<file path="src/rtl/serial_subtractor_pkg.sv">
// Shared definitions for the bit-serial arithmetic blocks.
// Holds the frame FSM encoding, which the serial adder reuses, and a helper
// that sizes the bit counter.
package serial_subtractor_pkg;

    // The serial adder depends on this exact encoding, so keep the values fixed.
    typedef enum logic [1:0] {
        ST_IDLE = 2'd0,
        ST_RUN  = 2'd1,
        ST_DONE = 2'd2
    } state_e;

    // The counter is $clog2(w) bits wide. A 1-bit operand still gets a 1-bit counter.
    function automatic int cnt_width(input int w);
        return (w > 1) ? $clog2(w) : 1;
    endfunction

endpackage

</file>
<file path="src/rtl/serial_subtractor_full_subtractor.sv">
// full_subtractor: single-bit combinational subtract, d = a - b - bin.
// Latency: zero (purely combinational).
// Backpressure: none. Ports: a, b, bin in; d (difference), bout (borrow-out) out.
module full_subtractor (
    input  logic a,
    input  logic b,
    input  logic bin,
    output logic d,
    output logic bout
);

    assign d    = a ^ b ^ bin;
    // Borrow when a is 0 and b is 1.
    // When a equals b, an incoming borrow passes straight through.
    assign bout = (~a & b) | (~(a ^ b) & bin);

endmodule

</file>
<file path="src/rtl/serial_subtractor.sv">
// serial_subtractor: WIDTH-bit bit-serial A - B. Operands arrive LSB first, one bit per clock.
// Latency: a start at edge k samples bit0 at edge k+1; done pulses in the cycle after edge k+WIDTH.
// Backpressure: none. A start while busy is ignored. Every pad output has a constant-1 enable.
// Ports: clk, rst_n, start, a, b in; diff/diff_en, result, borrow/borrow_en, busy, done/done_en out.
module serial_subtractor
    import serial_subtractor_pkg::*;
#(
    parameter int WIDTH = 8
) (
    input  logic             clk,
    input  logic             rst_n,
    input  logic             start,
    input  logic             a,
    input  logic             b,
    output logic             diff,
    output logic             diff_en,
    output logic [WIDTH-1:0] result,
    output logic             borrow,
    output logic             borrow_en,
    output logic             busy,
    output logic             done,
    output logic             done_en
);

    localparam int             CW   = cnt_width(WIDTH);
    localparam logic [CW-1:0] LAST = CW'(WIDTH - 1);

    state_e           state_q, state_d;
    logic [CW-1:0]    cnt_q, cnt_d;
    logic             borrow_r_q, borrow_r_d;
    logic             diff_q, diff_d;
    logic [WIDTH-1:0] result_q, result_d;
    logic             borrow_q, borrow_d;

    logic fs_d, fs_bout;

    full_subtractor u_fs (
        .a    (a),
        .b    (b),
        .bin  (borrow_r_q),
        .d    (fs_d),
        .bout (fs_bout)
    );

    always_comb begin
        state_d    = state_q;
        cnt_d      = cnt_q;
        borrow_r_d = borrow_r_q;
        diff_d     = diff_q;
        result_d   = result_q;
        borrow_d   = borrow_q;
        case (state_q)
            ST_IDLE, ST_DONE: begin
                // DONE accepts start like IDLE does, so frames can run back to back.
                if (start) begin
                    state_d    = ST_RUN;
                    cnt_d      = '0;
                    borrow_r_d = 1'b0;
                    result_d   = '0;
                end else begin
                    state_d    = ST_IDLE;
                end
            end
            ST_RUN: begin
                diff_d           = fs_d;
                result_d[cnt_q]  = fs_d;
                borrow_r_d       = fs_bout;
                cnt_d            = cnt_q + CW'(1);
                if (cnt_q == LAST) begin
                    borrow_d = fs_bout;
                    state_d  = ST_DONE;
                end
            end
            default: state_d = ST_IDLE;
        endcase
    end

    always_ff @(posedge clk or negedge rst_n) begin
        if (!rst_n) begin
            state_q    <= ST_IDLE;
            cnt_q      <= '0;
            borrow_r_q <= 1'b0;
            diff_q     <= 1'b0;
            result_q   <= '0;
            borrow_q   <= 1'b0;
        end else begin
            state_q    <= state_d;
            cnt_q      <= cnt_d;
            borrow_r_q <= borrow_r_d;
            diff_q     <= diff_d;
            result_q   <= result_d;
            borrow_q   <= borrow_d;
        end
    end

    // busy and done decode the state register directly.
    // They are therefore glitch-free and read 0 during reset.
    assign busy      = (state_q == ST_RUN);
    assign done      = (state_q == ST_DONE);
    assign diff      = diff_q;
    assign result    = result_q;
    assign borrow    = borrow_q;
    assign diff_en   = 1'b1;
    assign borrow_en = 1'b1;
    assign done_en   = 1'b1;

endmodule

</file>
<file path="config.mk">
export PLATFORM = asap7
export DESIGN_NAME = serial_subtractor
export DESIGN_NICKNAME = d
export VERILOG_FILES = /design/src/rtl/serial_subtractor_pkg.sv /design/src/rtl/serial_subtractor_full_subtractor.sv /design/src/rtl/serial_subtractor.sv
export SDC_FILE = /design/constraint.sdc
export NUM_CORES = 1
export LEC_CHECK = 0
export ABC_AREA = 1
export BUFFER_PORTS_ARGS = -buffer_cell BUFx4_ASAP7_75t_R
export CORE_ASPECT_RATIO = 0.7
export CORE_MARGIN = 0.75
export CORE_UTILIZATION = 45
export CORNER = BC
export CTS_CLUSTER_SIZE = 12
export DETAILED_ROUTE_END_ITERATION = 6
export PLACE_DENSITY = 0.7
export SLEW_MARGIN = 40
export SYNTH_ARGS = -nofsm -noshare
export SYNTH_HDL_FRONTEND = slang
export SYNTH_SLANG_ARGS = --single-unit
</file>
<file path="constraint.sdc">
# times in ps, capacitances in fF
create_clock -name clk -period 155 [get_ports clk]
set_clock_uncertainty 20 [all_clocks]
set_input_delay 0 -clock clk [delete_from_list [all_inputs] [get_ports clk]]
set_output_delay 0 -clock clk [all_outputs]
set_load 0.5 [all_outputs]
</file>
==> summary.md, run 1 <==
| Metric | Value |
|---|---|
| Status | `finished, violations left` |
| Failing checks | `setup timing` |
| Aggregate routed wire length | `around 250 µm` |
| Vias in the first global route | `1052` |
| Reg-to-Reg End | `result[5]` |
| Flop2flop setup slack | `-29 ps` |
| Top post-synthesis cells by area | `DFFASRHQNx1 40%, NOR2x1 13%, NOR3x1 7.4%` |
| Worst Path Max Fanout | `8` |
| Die W | `around 8.4 µm` |
| Worst r2r path cells | `5` |
| CTS Buf Count | `3` |
| Die area | `~54 µm²` |
| PortBufs | `16` |
| Final antenna-violating net count | `0` |
| Die Height | `approximately 6.4 µm` |
| CTS tree | `done` |
| Max-slew violations | `0` |
| Area growth from synthesis to layout | `36.6%` |
| H-tree depth | `1` |
| Total core area | `31.7 µm²` |
| CP Cell Sequence | `INVx2 > FAx1 > BUFx5 > NOR3x1 > NOR2x1` |
| Cell Rows | `17` |
| Proportion of layout cells with a drive suffix above 1 | `0.361` |
| Unrepaired setup endpoints after global routing | `yes` |
| Post-synth top area cell | `DFFASRHQNx1` |
| Max Fclk | `between 5000 and 6000 MHz` |
| # setup viols final | `15` |
| Hpwl dp | `198 µm` |
| Pleak | `between 10 and 15 nW` |
| Worst-path clk slew | `21 ps` |
| Routed length per placed instance | `around 1.3 µm` |
| Rel. slew slack | `0.839` |
| Crit path required time | `about 160 ps` |
| Hold Vio Cnt, Final | `0` |
| Placer congestion estimate | `between 0.5 and 0.6` |
| Seq/Total Area, Yosys | `0.401` |
| Largest stage delay, worst path | `about 45 ps` |
| Finished Layout Cells | `200` |
| DRC viols | `0` |
| Critical path arrival | `184 ps` |
| HP Class | `in -> reg` |
| Via/cell ratio | `roughly 5.2` |
| Top-area cell type share of the netlist area | `0.401` |
| Largest net degree at the start of global routing | `17` |
| PwrDens | `roughly 58000 nW/µm²` |
| Tmin final | `between 150 and 200 ps` |
| First-pass GRT wire length | `~450 µm` |
| Vias | `between 1k and 1.5k` |
| Fin nets | `between 150 and 200` |
| Post-synthesis cell type count | `20` |
| Slowest CP cell | `DFFASRHQNx1` |
| Setup WS post-layout | `-29.1 ps` |
| Critical path launch point | `borrow_r_q` |
| Crit. End Element | `register` |
| Yosys warns | `1` |
| Total design power | `1.21 mW` |
| Total grt overflow | `0` |
| Final Cycle Share | `1.19` |
| Cell total after placement | `approximately 190` |
| Max_cap viols | `0` |
| Worst-case vdd ir drop | `~0.012 V` |
| Gate Count Post-Synth | `110` |
| Syn Area/Cell | `0.138 µm²` |
| DRT iter0 DRCs | `13` |
| Worst slew pin tran | `between 50 and 60 ps` |
| Pre-CTS setup slack | `-25.9 ps` |
| ANT cells | `0` |
| Tot GR Track Use | `0.0688` |
| Root Buffer | `BUFx2` |
| Ports | `20` |
| Clock sinks | `16` |
| Worst setup SP type | `register` |
| Critical path type | `reg -> reg` |
| Cell Area, Synth | `roughly 15 µm²` |
| Drt first pass iters | `2` |
| Setup crit end | `result[5]` |
| Synthesized flop and latch total | `16` |
| Worst-Skew Late Latency | `roughly 33 ps` |
| Initial core utilization | `0.477` |
| Max clock buf depth | `2` |
| RR Startpoint | `borrow_r_q` |
-- cells in the mapped netlist --
cell,count
NAND2x1,6
INVx1,18
NOR2x2,5
BUFx6f,2
INVx3,1
AOI21x1,8
NOR2x1,23
BUFx2,4
NOR3x1,7
FAx1,1
OAI21x1,3
AO21x1,4
NAND2x2,1
NAND3x1,3
INVx2,3
TIEHIx1,1
INVx4,1
DFFASRHQNx1,16
AND2x2,2
NAND3x2,1
-- report_power, final --
part | switching [mW] | total, mW | internal [mW]
combinational | 0.425 | 0.790 | 0.365
sequential | 0.0639 | 0.311 | 0.247
clock | 0.0515 | 0.107 | 0.0551
total | 0.541 | 1.21 | 0.668
-- metrics by stage --
step	setup TNS [ps]	util	instance area [µm²]	hold slack (ps)
global route	-312	0.652	20.7	2.79
CTS	-237	0.644	20.4	0.545
finish	-245	0.652	20.7	2.38
global placement	-147	0.606	19.2	-10.4
floorplan	-77.5	-	15.9	-36.9
detailed placement	-204	0.606	19.2	-10.4
-- registers in the layout (all words and copies together), names as in the netlist --
name and flops:
result 8, cnt_q 3, state_q 2, borrow 1, borrow_r_q 1, diff 1
-- routing by layer --
layer	track usage	routed length (µm)	vias up
M6	0	0	0
M7	0	0	-
M1	-	-	415
M2	0.152	93	553
M3	0.136	127	56
M4	0.0313	26	12
M5	0.0188	7	0
-- how the worst min path moves through the flow --
stage | depth (start not counted) | slack (ps) | endpoint | startpoint
3_5_place_dp | 1 | -10 | diff | rst_n
6_report | 5 | 2 | state_q[0] | start
4_1_cts | 5 | 0.5 | diff | rst_n
2_1_floorplan | 0 | -37 | borrow | rst_n
3_3_place_gp | 1 | -10 | diff | rst_n
5_1_grt | 5 | 3 | state_q[0] | start
-- repair_timing --
| action | in CTS | in global routing |
|---|---|---|
| resized for setup | 4 | 2 |
| pin swaps | 9 | 3 |
| hold endpoints to repair | 25 | 1 |
| endpoints found under the setup margin | 15 | 16 |
| hold buffers | 7 | 1 |
| setup buffers | 3 | 1 |
-- cell families after synthesis --
group | count (synthesis) | synth area share
AND/OR/NAND/NOR | 48 | 0.362
AO/OA/AOI/OAI | 15 | 0.108
flip-flops | 16 | 0.401
adder cells (fa/ha/maj) | 1 | 0.0135
other | 1 | 0.00289
buffers and inverters | 29 | 0.113
-- placed cells by master (no fill, tap or decap), drive strengths merged --
cell type and instances:
NOR2 28, FA 1, AND2 2, NOR3 7
INV 23, DFFASRHQN 16, NAND2 7, OAI21 3
BUF 44, AO21 4, AOI21 8, TIEHI 19
NAND3 4
-- critical path: cells and delay by family (launching register included) --
family / cells / cell delay, ps
AND/OR/NAND/NOR: 2 / 23
buffers and inverters: 2 / 41
adder cells (fa/ha/maj): 1 / 40
flip-flops: 1 / 45
-- area by class of cell --
cell class | instances | area [µm²]
fill | 181 | 11.1
multi-input combinational | 64 | 7.38
sequential | 16 | 6.07
timing repair buffer | 40 | 3.88
inverter | 23 | 1.14
tap | 34 | 0.991
tie | 19 | 0.831
clock buffer | 4 | 0.394
Power figures use the tool's default switching activity.
==> inputs of run 2 (changes only) <==
--- a/config.mk
+++ b/config.mk
@@ -6,14 +6,17 @@
 export NUM_CORES = 1
 export LEC_CHECK = 0
 export ABC_AREA = 1
-export BUFFER_PORTS_ARGS = -buffer_cell BUFx4_ASAP7_75t_R
+export BUFFER_PORTS_ARGS = -buffer_cell BUFx3_ASAP7_75t_R
+export CELL_PAD_IN_SITES_DETAIL_PLACEMENT = 1
+export CELL_PAD_IN_SITES_GLOBAL_PLACEMENT = 1
 export CORE_ASPECT_RATIO = 0.7
 export CORE_MARGIN = 0.75
-export CORE_UTILIZATION = 45
+export CORE_UTILIZATION = 40
 export CORNER = BC
 export CTS_CLUSTER_SIZE = 12
 export DETAILED_ROUTE_END_ITERATION = 6
-export PLACE_DENSITY = 0.7
+export PLACE_DENSITY_LB_ADDON = 0.1
+export SKIP_LAST_GASP = 1
 export SLEW_MARGIN = 40
 export SYNTH_ARGS = -nofsm -noshare
 export SYNTH_HDL_FRONTEND = slang
==> summary.md, run 2 (same netlist as run 1, synthesis figures left out) <==
| Metric | Value |
|---|---|
| CP top delay family | `flip-flops` |
| M4 Use GR | `0.0269 (-0.00441)` |
| Routed length per placed instance | `1.51 µm (+19%)` |
| Aggregate routed wire length | `306 µm (+20%)` |
| Finished Core Util | `0.574 (-0.0773)` |
| Unrepaired setup endpoints after global routing | `yes` |
| Global Route M3 Usage | `0.151 (+0.0156)` |
| Critical path type | `reg -> reg` |
| Worst-case vdd ir drop | `0.0102 V (-15%)` |
| Worst-path clk slew | `21 ps (about the same)` |
| Via/cell ratio | `5.35 (+3.3%)` |
| Placer congestion estimate | `0.519 (+2.6%)` |
| PwrDens | `58200 nW/µm² (-0.38%)` |
| Slowest CP cell | `DFFASRHQNx1` |
| Crit. End Element | `register` |
| ANT cells | `0 (unchanged)` |
| Hold_sp | `start` |
| H-tree depth | `1 (unchanged)` |
| Vias in the first global route | `1091 (+3.7%)` |
| # setup viols final | `14 (-1)` |
| Tot GR Track Use | `0.0717 (+0.00292)` |
| HP Class | `in -> reg` |
| Max clock buf depth | `2 (unchanged)` |
| Placed Area | `19.0 µm² (-0.91%)` |
| Cell total after placement | `187 (+1.1%)` |
| Max_cap viols | `0 (unchanged)` |
| Proportion of layout cells with a drive suffix above 1 | `0.367 (+0.00602)` |
| Vias | `1081 (+4.3%)` |
| DR WL M4 | `21 µm (-19%)` |
| Ports | `20 (unchanged)` |
| Area growth from synthesis to layout | `35.5%` |
| Pleak | `9.92 nW (-1.4%)` |
| Status | `finished, violations left` |
| First-pass GRT wire length | `511 µm (+13%)` |
| Total design power | `1.19 mW (-1.2%)` |
| Worst Path Max Fanout | `9 (+1)` |
| Layer with the highest usage | `M2` |
| CTS Buf Count | `3 (unchanged)` |
| Critical path launch point | `borrow_r_q` |
| Largest net degree at the start of global routing | `17 (unchanged)` |
| Crit path buf inv count | `2 (unchanged)` |
| Max Fclk | `5720 MHz (+5.2%)` |
| Cell Rows | `18 (+1)` |
| Critical path arrival | `175 ps (-9 ps)` |
| Total grt overflow | `0 (unchanged)` |
| Fin nets | `173 (unchanged)` |
| Largest stage delay, worst path | `42 ps (-2 ps)` |
| Rel. slew slack | `0.835 (-0.00403)` |
| Die W | `8.85 µm (+5.0%)` |
| Commonest non-fill, non-tap cell in the layout | `BUFx3` |
| Total core area | `35.7 µm² (+12%)` |
| Failing checks | `setup timing` |
| Global-route M2 utilization | `0.154 (+0.00234)` |
| Final Cycle Share | `1.13 (-0.0592)` |
| PortBufs | `16 (unchanged)` |
| Hold Vio Cnt, Final | `0 (unchanged)` |
| Finished Layout Cells | `202 (+1.0%)` |
| Hpwl dp | `227 µm (+15%)` |
| Max FFs per register | `8 (unchanged)` |
| Final Cell Area | `20.5 µm² (-0.85%)` |
| Die area | `58.8 µm² (+9.8%)` |
| Tmin final | `175 ps (-9.18 ps)` |
| CTS tree | `done` |
| Worst-Skew Late Latency | `33 ps (about the same)` |
| Drt first pass iters | `2 (unchanged)` |
| RR Startpoint | `borrow_r_q` |
| Crit path required time | `156 ps (about the same)` |
| Worst setup SP type | `register` |
| Setup WS post-layout | `-19.9 ps (+9.18 ps)` |
| Max-slew violations | `0 (unchanged)` |
| DRT iter0 DRCs | `9 (-4)` |
| Flop2flop setup slack | `-20 ps (+9 ps)` |
| M3 WL | `156 µm (+23%)` |
| DRC viols | `0 (unchanged)` |
| Commonest non-fill, non-tap cells in the layout | `27 x BUFx3, 21 x NOR2x1, 19 x TIEHIx1, 18 x INVx1, 16 x DFFASRHQNx1` |
| Die Height | `6.65 µm (+4.6%)` |
| Clock sinks | `16 (unchanged)` |
| Root Buffer | `BUFx2` |
| Worst slew pin tran | `52.7 ps (+1.29 ps)` |
| Pre-CTS setup slack | `-15.4 ps (+10.5 ps)` |
| CP Cell Sequence | `INVx1 > FAx1 > BUFx6f > NOR3x1 > NOR2x1` |
| Final antenna-violating net count | `0 (unchanged)` |
| Initial core utilization | `0.424 (-0.0530)` |
| M2 wire length | `121 µm (+30%)` |
-- run 2: worst register-to-register path, delay by kind of cell (launching register included) --
family	cells	stage delay, ps
flops	1	42
simple gates	2	25
fa+ha+maj	1	39
buf+inv	2	36
-- run 2: final timing paths --
| check | end | cells after the start |
|---|---|---|
| worst min register to register | borrow | 3 |
| max in group asynchronous | result[5] | 6 |
| worst max-delay path | result[3] | 5 |
| worst max register to register | result[3] | 5 |
| worst min-delay path | state_q[0] | 6 |
| min in group asynchronous | borrow_r_q | 6 |
-- run 2: stage by stage --
step	hold WS [ps]	setup TNS [ps]
after detailed placement	-16.2	-120
after floorplan	-36.9	-77.5
final	3.12	-169
after global routing	4.19	-246
after global placement	-16.2	-89.5
after CTS	2.39	-136
-- run 2: final cells by class --
type                    instances  area (µm²)
clock buffers                   4       0.394
flip-flops and latches         16        6.07
multi-input cells              64        7.51
tie cells                      19       0.831
well taps                      36        1.05
repair buffers                 40        3.53
inverters                      23        1.12
fillers                       287        15.2
-- run 2: what timing repair did --
item,CTS,global route
pin swaps,0,4
setup buffers,0,1
endpoints found under the setup margin,14,16
hold buffers,10,0
hold endpoints to repair,29,0
gates resized for setup,0,5
-- run 2: power breakdown --
| part | switching, mW | internal (mW) |
|---|---|---|
| Sequential | 0.0611 | 0.247 |
| Clock | 0.0519 | 0.0552 |
| Combinational | 0.443 | 0.335 |
| Total | 0.556 | 0.637 |
-- run 2: layer usage --
| layer | vias up | share of wire |
|---|---|---|
| M4 | 11 | 0.069 |
| M2 | 608 | 0.40 |
| M3 | 47 | 0.51 |
| M7 | - | 0 |
| M5 | 0 | 0.020 |
| M6 | 0 | 0 |
| M1 | 415 | - |
==> inputs of run 3 (changes only) <==
--- a/config.mk
+++ b/config.mk
@@ -16,6 +16,7 @@
 export CTS_CLUSTER_SIZE = 12
 export DETAILED_ROUTE_END_ITERATION = 6
 export PLACE_DENSITY_LB_ADDON = 0.1
+export SKIP_CTS_REPAIR_TIMING = 1
 export SKIP_LAST_GASP = 1
 export SLEW_MARGIN = 40
 export SYNTH_ARGS = -nofsm -noshare
==> summary.md, run 3 (same netlist as run 1, synthesis figures left out) <==
| Metric | Value |
|---|---|
| Root Buffer | `BUFx2` |
| Tmin final | `172 ps (-3.35 ps)` |
| Die area | `58.8 µm² (unchanged)` |
| Worst r2r path cells | `5 (unchanged)` |
| Finished Core Util | `0.574 (unchanged)` |
| Critical path type | `reg -> reg` |
| Hold Crit Depth | `6 (unchanged)` |
| Total grt overflow | `0 (unchanged)` |
| Rel. slew slack | `0.827 (-0.00849)` |
| Worst slew pin tran | `55.4 ps (+2.72 ps)` |
| Setup WS post-layout | `-16.6 ps (+3.35 ps)` |
| Hold slack | `-0.419 ps (-3.54 ps)` |
| Placer congestion estimate | `0.519 (unchanged)` |
| Fin nets | `172 (-0.58%)` |
| Layout fillers | `287 (unchanged)` |
| Area growth from synthesis to layout | `35.5% (unchanged)` |
| Pleak | `9.99 nW (+0.73%)` |
| HP Class | `in -> reg` |
| Worst-path clk slew | `22 ps (about the same)` |
| Drt first pass iters | `2 (unchanged)` |
| RR Startpoint | `borrow_r_q` |
| Worst-Skew Late Latency | `33 ps (about the same)` |
| H-tree depth | `1 (unchanged)` |
| # setup viols final | `12 (-2)` |
| Max FFs per register | `8 (unchanged)` |
| Commonest non-fill, non-tap cells in the layout | `27 x BUFx3, 22 x NOR2x1, 19 x TIEHIx1, 18 x INVx1, 16 x DFFASRHQNx1` |
| Hold Vio Cnt, Final | `2 (+2)` |
| Via/cell ratio | `5.32 (-0.53%)` |
| Cell total after placement | `187 (unchanged)` |
| Area of the multi-input gates | `7.51 µm² (unchanged)` |
| Slowest CP cell | `DFFASRHQNx1` |
| Commonest non-fill, non-tap cell in the layout | `BUFx3` |
| Largest stage delay, worst path | `42 ps (about the same)` |
| DRC viols | `0 (unchanged)` |
| PwrDens | `58500 nW/µm² (+0.47%)` |
| CTS Buf Count | `3 (unchanged)` |
| Worst-case vdd ir drop | `0.00989 V (-2.7%)` |
| Vias in the first global route | `1014 (-7.1%)` |
| Routed length per placed instance | `1.47 µm (-2.8%)` |
| Failing checks | `hold timing, setup timing` |
| Crit. End Element | `register` |
| Initial core utilization | `0.424 (unchanged)` |
| Max-slew violations | `0 (unchanged)` |
| Ports | `20 (unchanged)` |
| CTS tree | `done` |
| Die W | `8.85 µm (unchanged)` |
| Critical path launch point | `borrow_r_q` |
| Critical path arrival | `172 ps (-3 ps)` |
| Final antenna-violating net count | `0 (unchanged)` |
| Setup TNS | `-139 ps (+30.0 ps)` |
| Final Cell Area | `20.5 µm² (unchanged)` |
| Hold Crit Endpoint | `result[6]` |
| Hold_sp | `a` |
| Hpwl dp | `227 µm (unchanged)` |
| Crit path buf inv count | `2 (unchanged)` |
| Placed Area | `19.0 µm² (unchanged)` |
| Worst Path Max Fanout | `9 (unchanged)` |
| Cell Rows | `18 (unchanged)` |
| DRT iter0 DRCs | `6 (-3)` |
| CP top delay family | `flip-flops` |
| PortBufs | `16 (unchanged)` |
| Unrepaired setup endpoints after global routing | `yes` |
| Aggregate routed wire length | `296 µm (-3.3%)` |
| Max Fclk | `5830 MHz (+2.0%)` |
| Vias | `1070 (-1.0%)` |
| ANT cells | `0 (unchanged)` |
| Max clock buf depth | `2 (unchanged)` |
| CP Cell Sequence | `INVx1 > FAx1 > BUFx6f > NOR3x1 > NOR2x1` |
| Total core area | `35.7 µm² (unchanged)` |
| Flop2flop setup slack | `-17 ps (+3 ps)` |
| Crit path required time | `156 ps (about the same)` |
| Finished Layout Cells | `201 (-0.50%)` |
| Largest net degree at the start of global routing | `17 (unchanged)` |
| Max_cap viols | `0 (unchanged)` |
| Reg-to-Reg End | `result[3]` |
| Proportion of layout cells with a drive suffix above 1 | `0.364 (-0.00383)` |
| Final Cycle Share | `1.11 (-0.0216)` |
| Status | `finished, violations left` |
| Worst setup SP type | `register` |
| Die Height | `6.65 µm (unchanged)` |
| First-pass GRT wire length | `468 µm (-8.4%)` |
| Tot GR Track Use | `0.0661 (-0.00564)` |
| Register area | `6.07 µm² (unchanged)` |
| Clock sinks | `16 (unchanged)` |
-- run 3: changes by cell type in the layout (fill, tap and decap cells not counted), sizes merged --
cell  delta
BUF      -1
-- run 3: power breakdown --
group | total, mW | internal, mW | switching, mW
clock network | 0.107 | 0.0551 | 0.0517
logic | 0.785 | 0.342 | 0.442
registers | 0.308 | 0.247 | 0.0603
-- run 3: worst max-delay path by stage --
stage	endpoint	slack, ps	cells after the start
2_1_floorplan	result[3]	-10	5
3_3_place_gp	result[2]	-11	5
3_5_place_dp	result[2]	-15	5
4_1_cts	result[2]	-18	5
5_1_grt	result[1]	-25	5
6_report	result[3]	-17	5
-- run 3: through the flow --
stage,setup slack (ps),power [mW]
finish,-16.6,1.20
floorplan,-10.3,0.835
detailed placement,-15.4,1.05
global placement,-11.4,1.04
global route,-25.4,1.25
CTS,-17.7,1.16
-- run 3: tightest hold or removal path, stage by stage --
cell	delay (ps)
BUFx3	10
INVx1	8
FAx1	13
BUFx6f	18
NOR3x1	10
NOR2x1	7
-- run 3: layout make-up --
| class | count | area share |
|---|---|---|
| multi-input combinational | 64 | 0.366 |
| sequential | 16 | 0.296 |
| timing repair buffer | 39 | 0.172 |
| inverter | 23 | 0.0548 |
| tap | 36 | 0.0512 |
| tie | 19 | 0.0405 |
| clock buffer | 4 | 0.0192 |
-- run 3: routing by layer --
layer	part of all wire	wire (µm)	vias to the layer above	track usage
M4	0.068	20	11	0.0262
M1	-	-	413	-
M5	0.024	7	0	0.0172
M2	0.41	120	603	0.144
M3	0.50	148	43	0.134
M7	0	0	-	0
M6	0	0	0	0
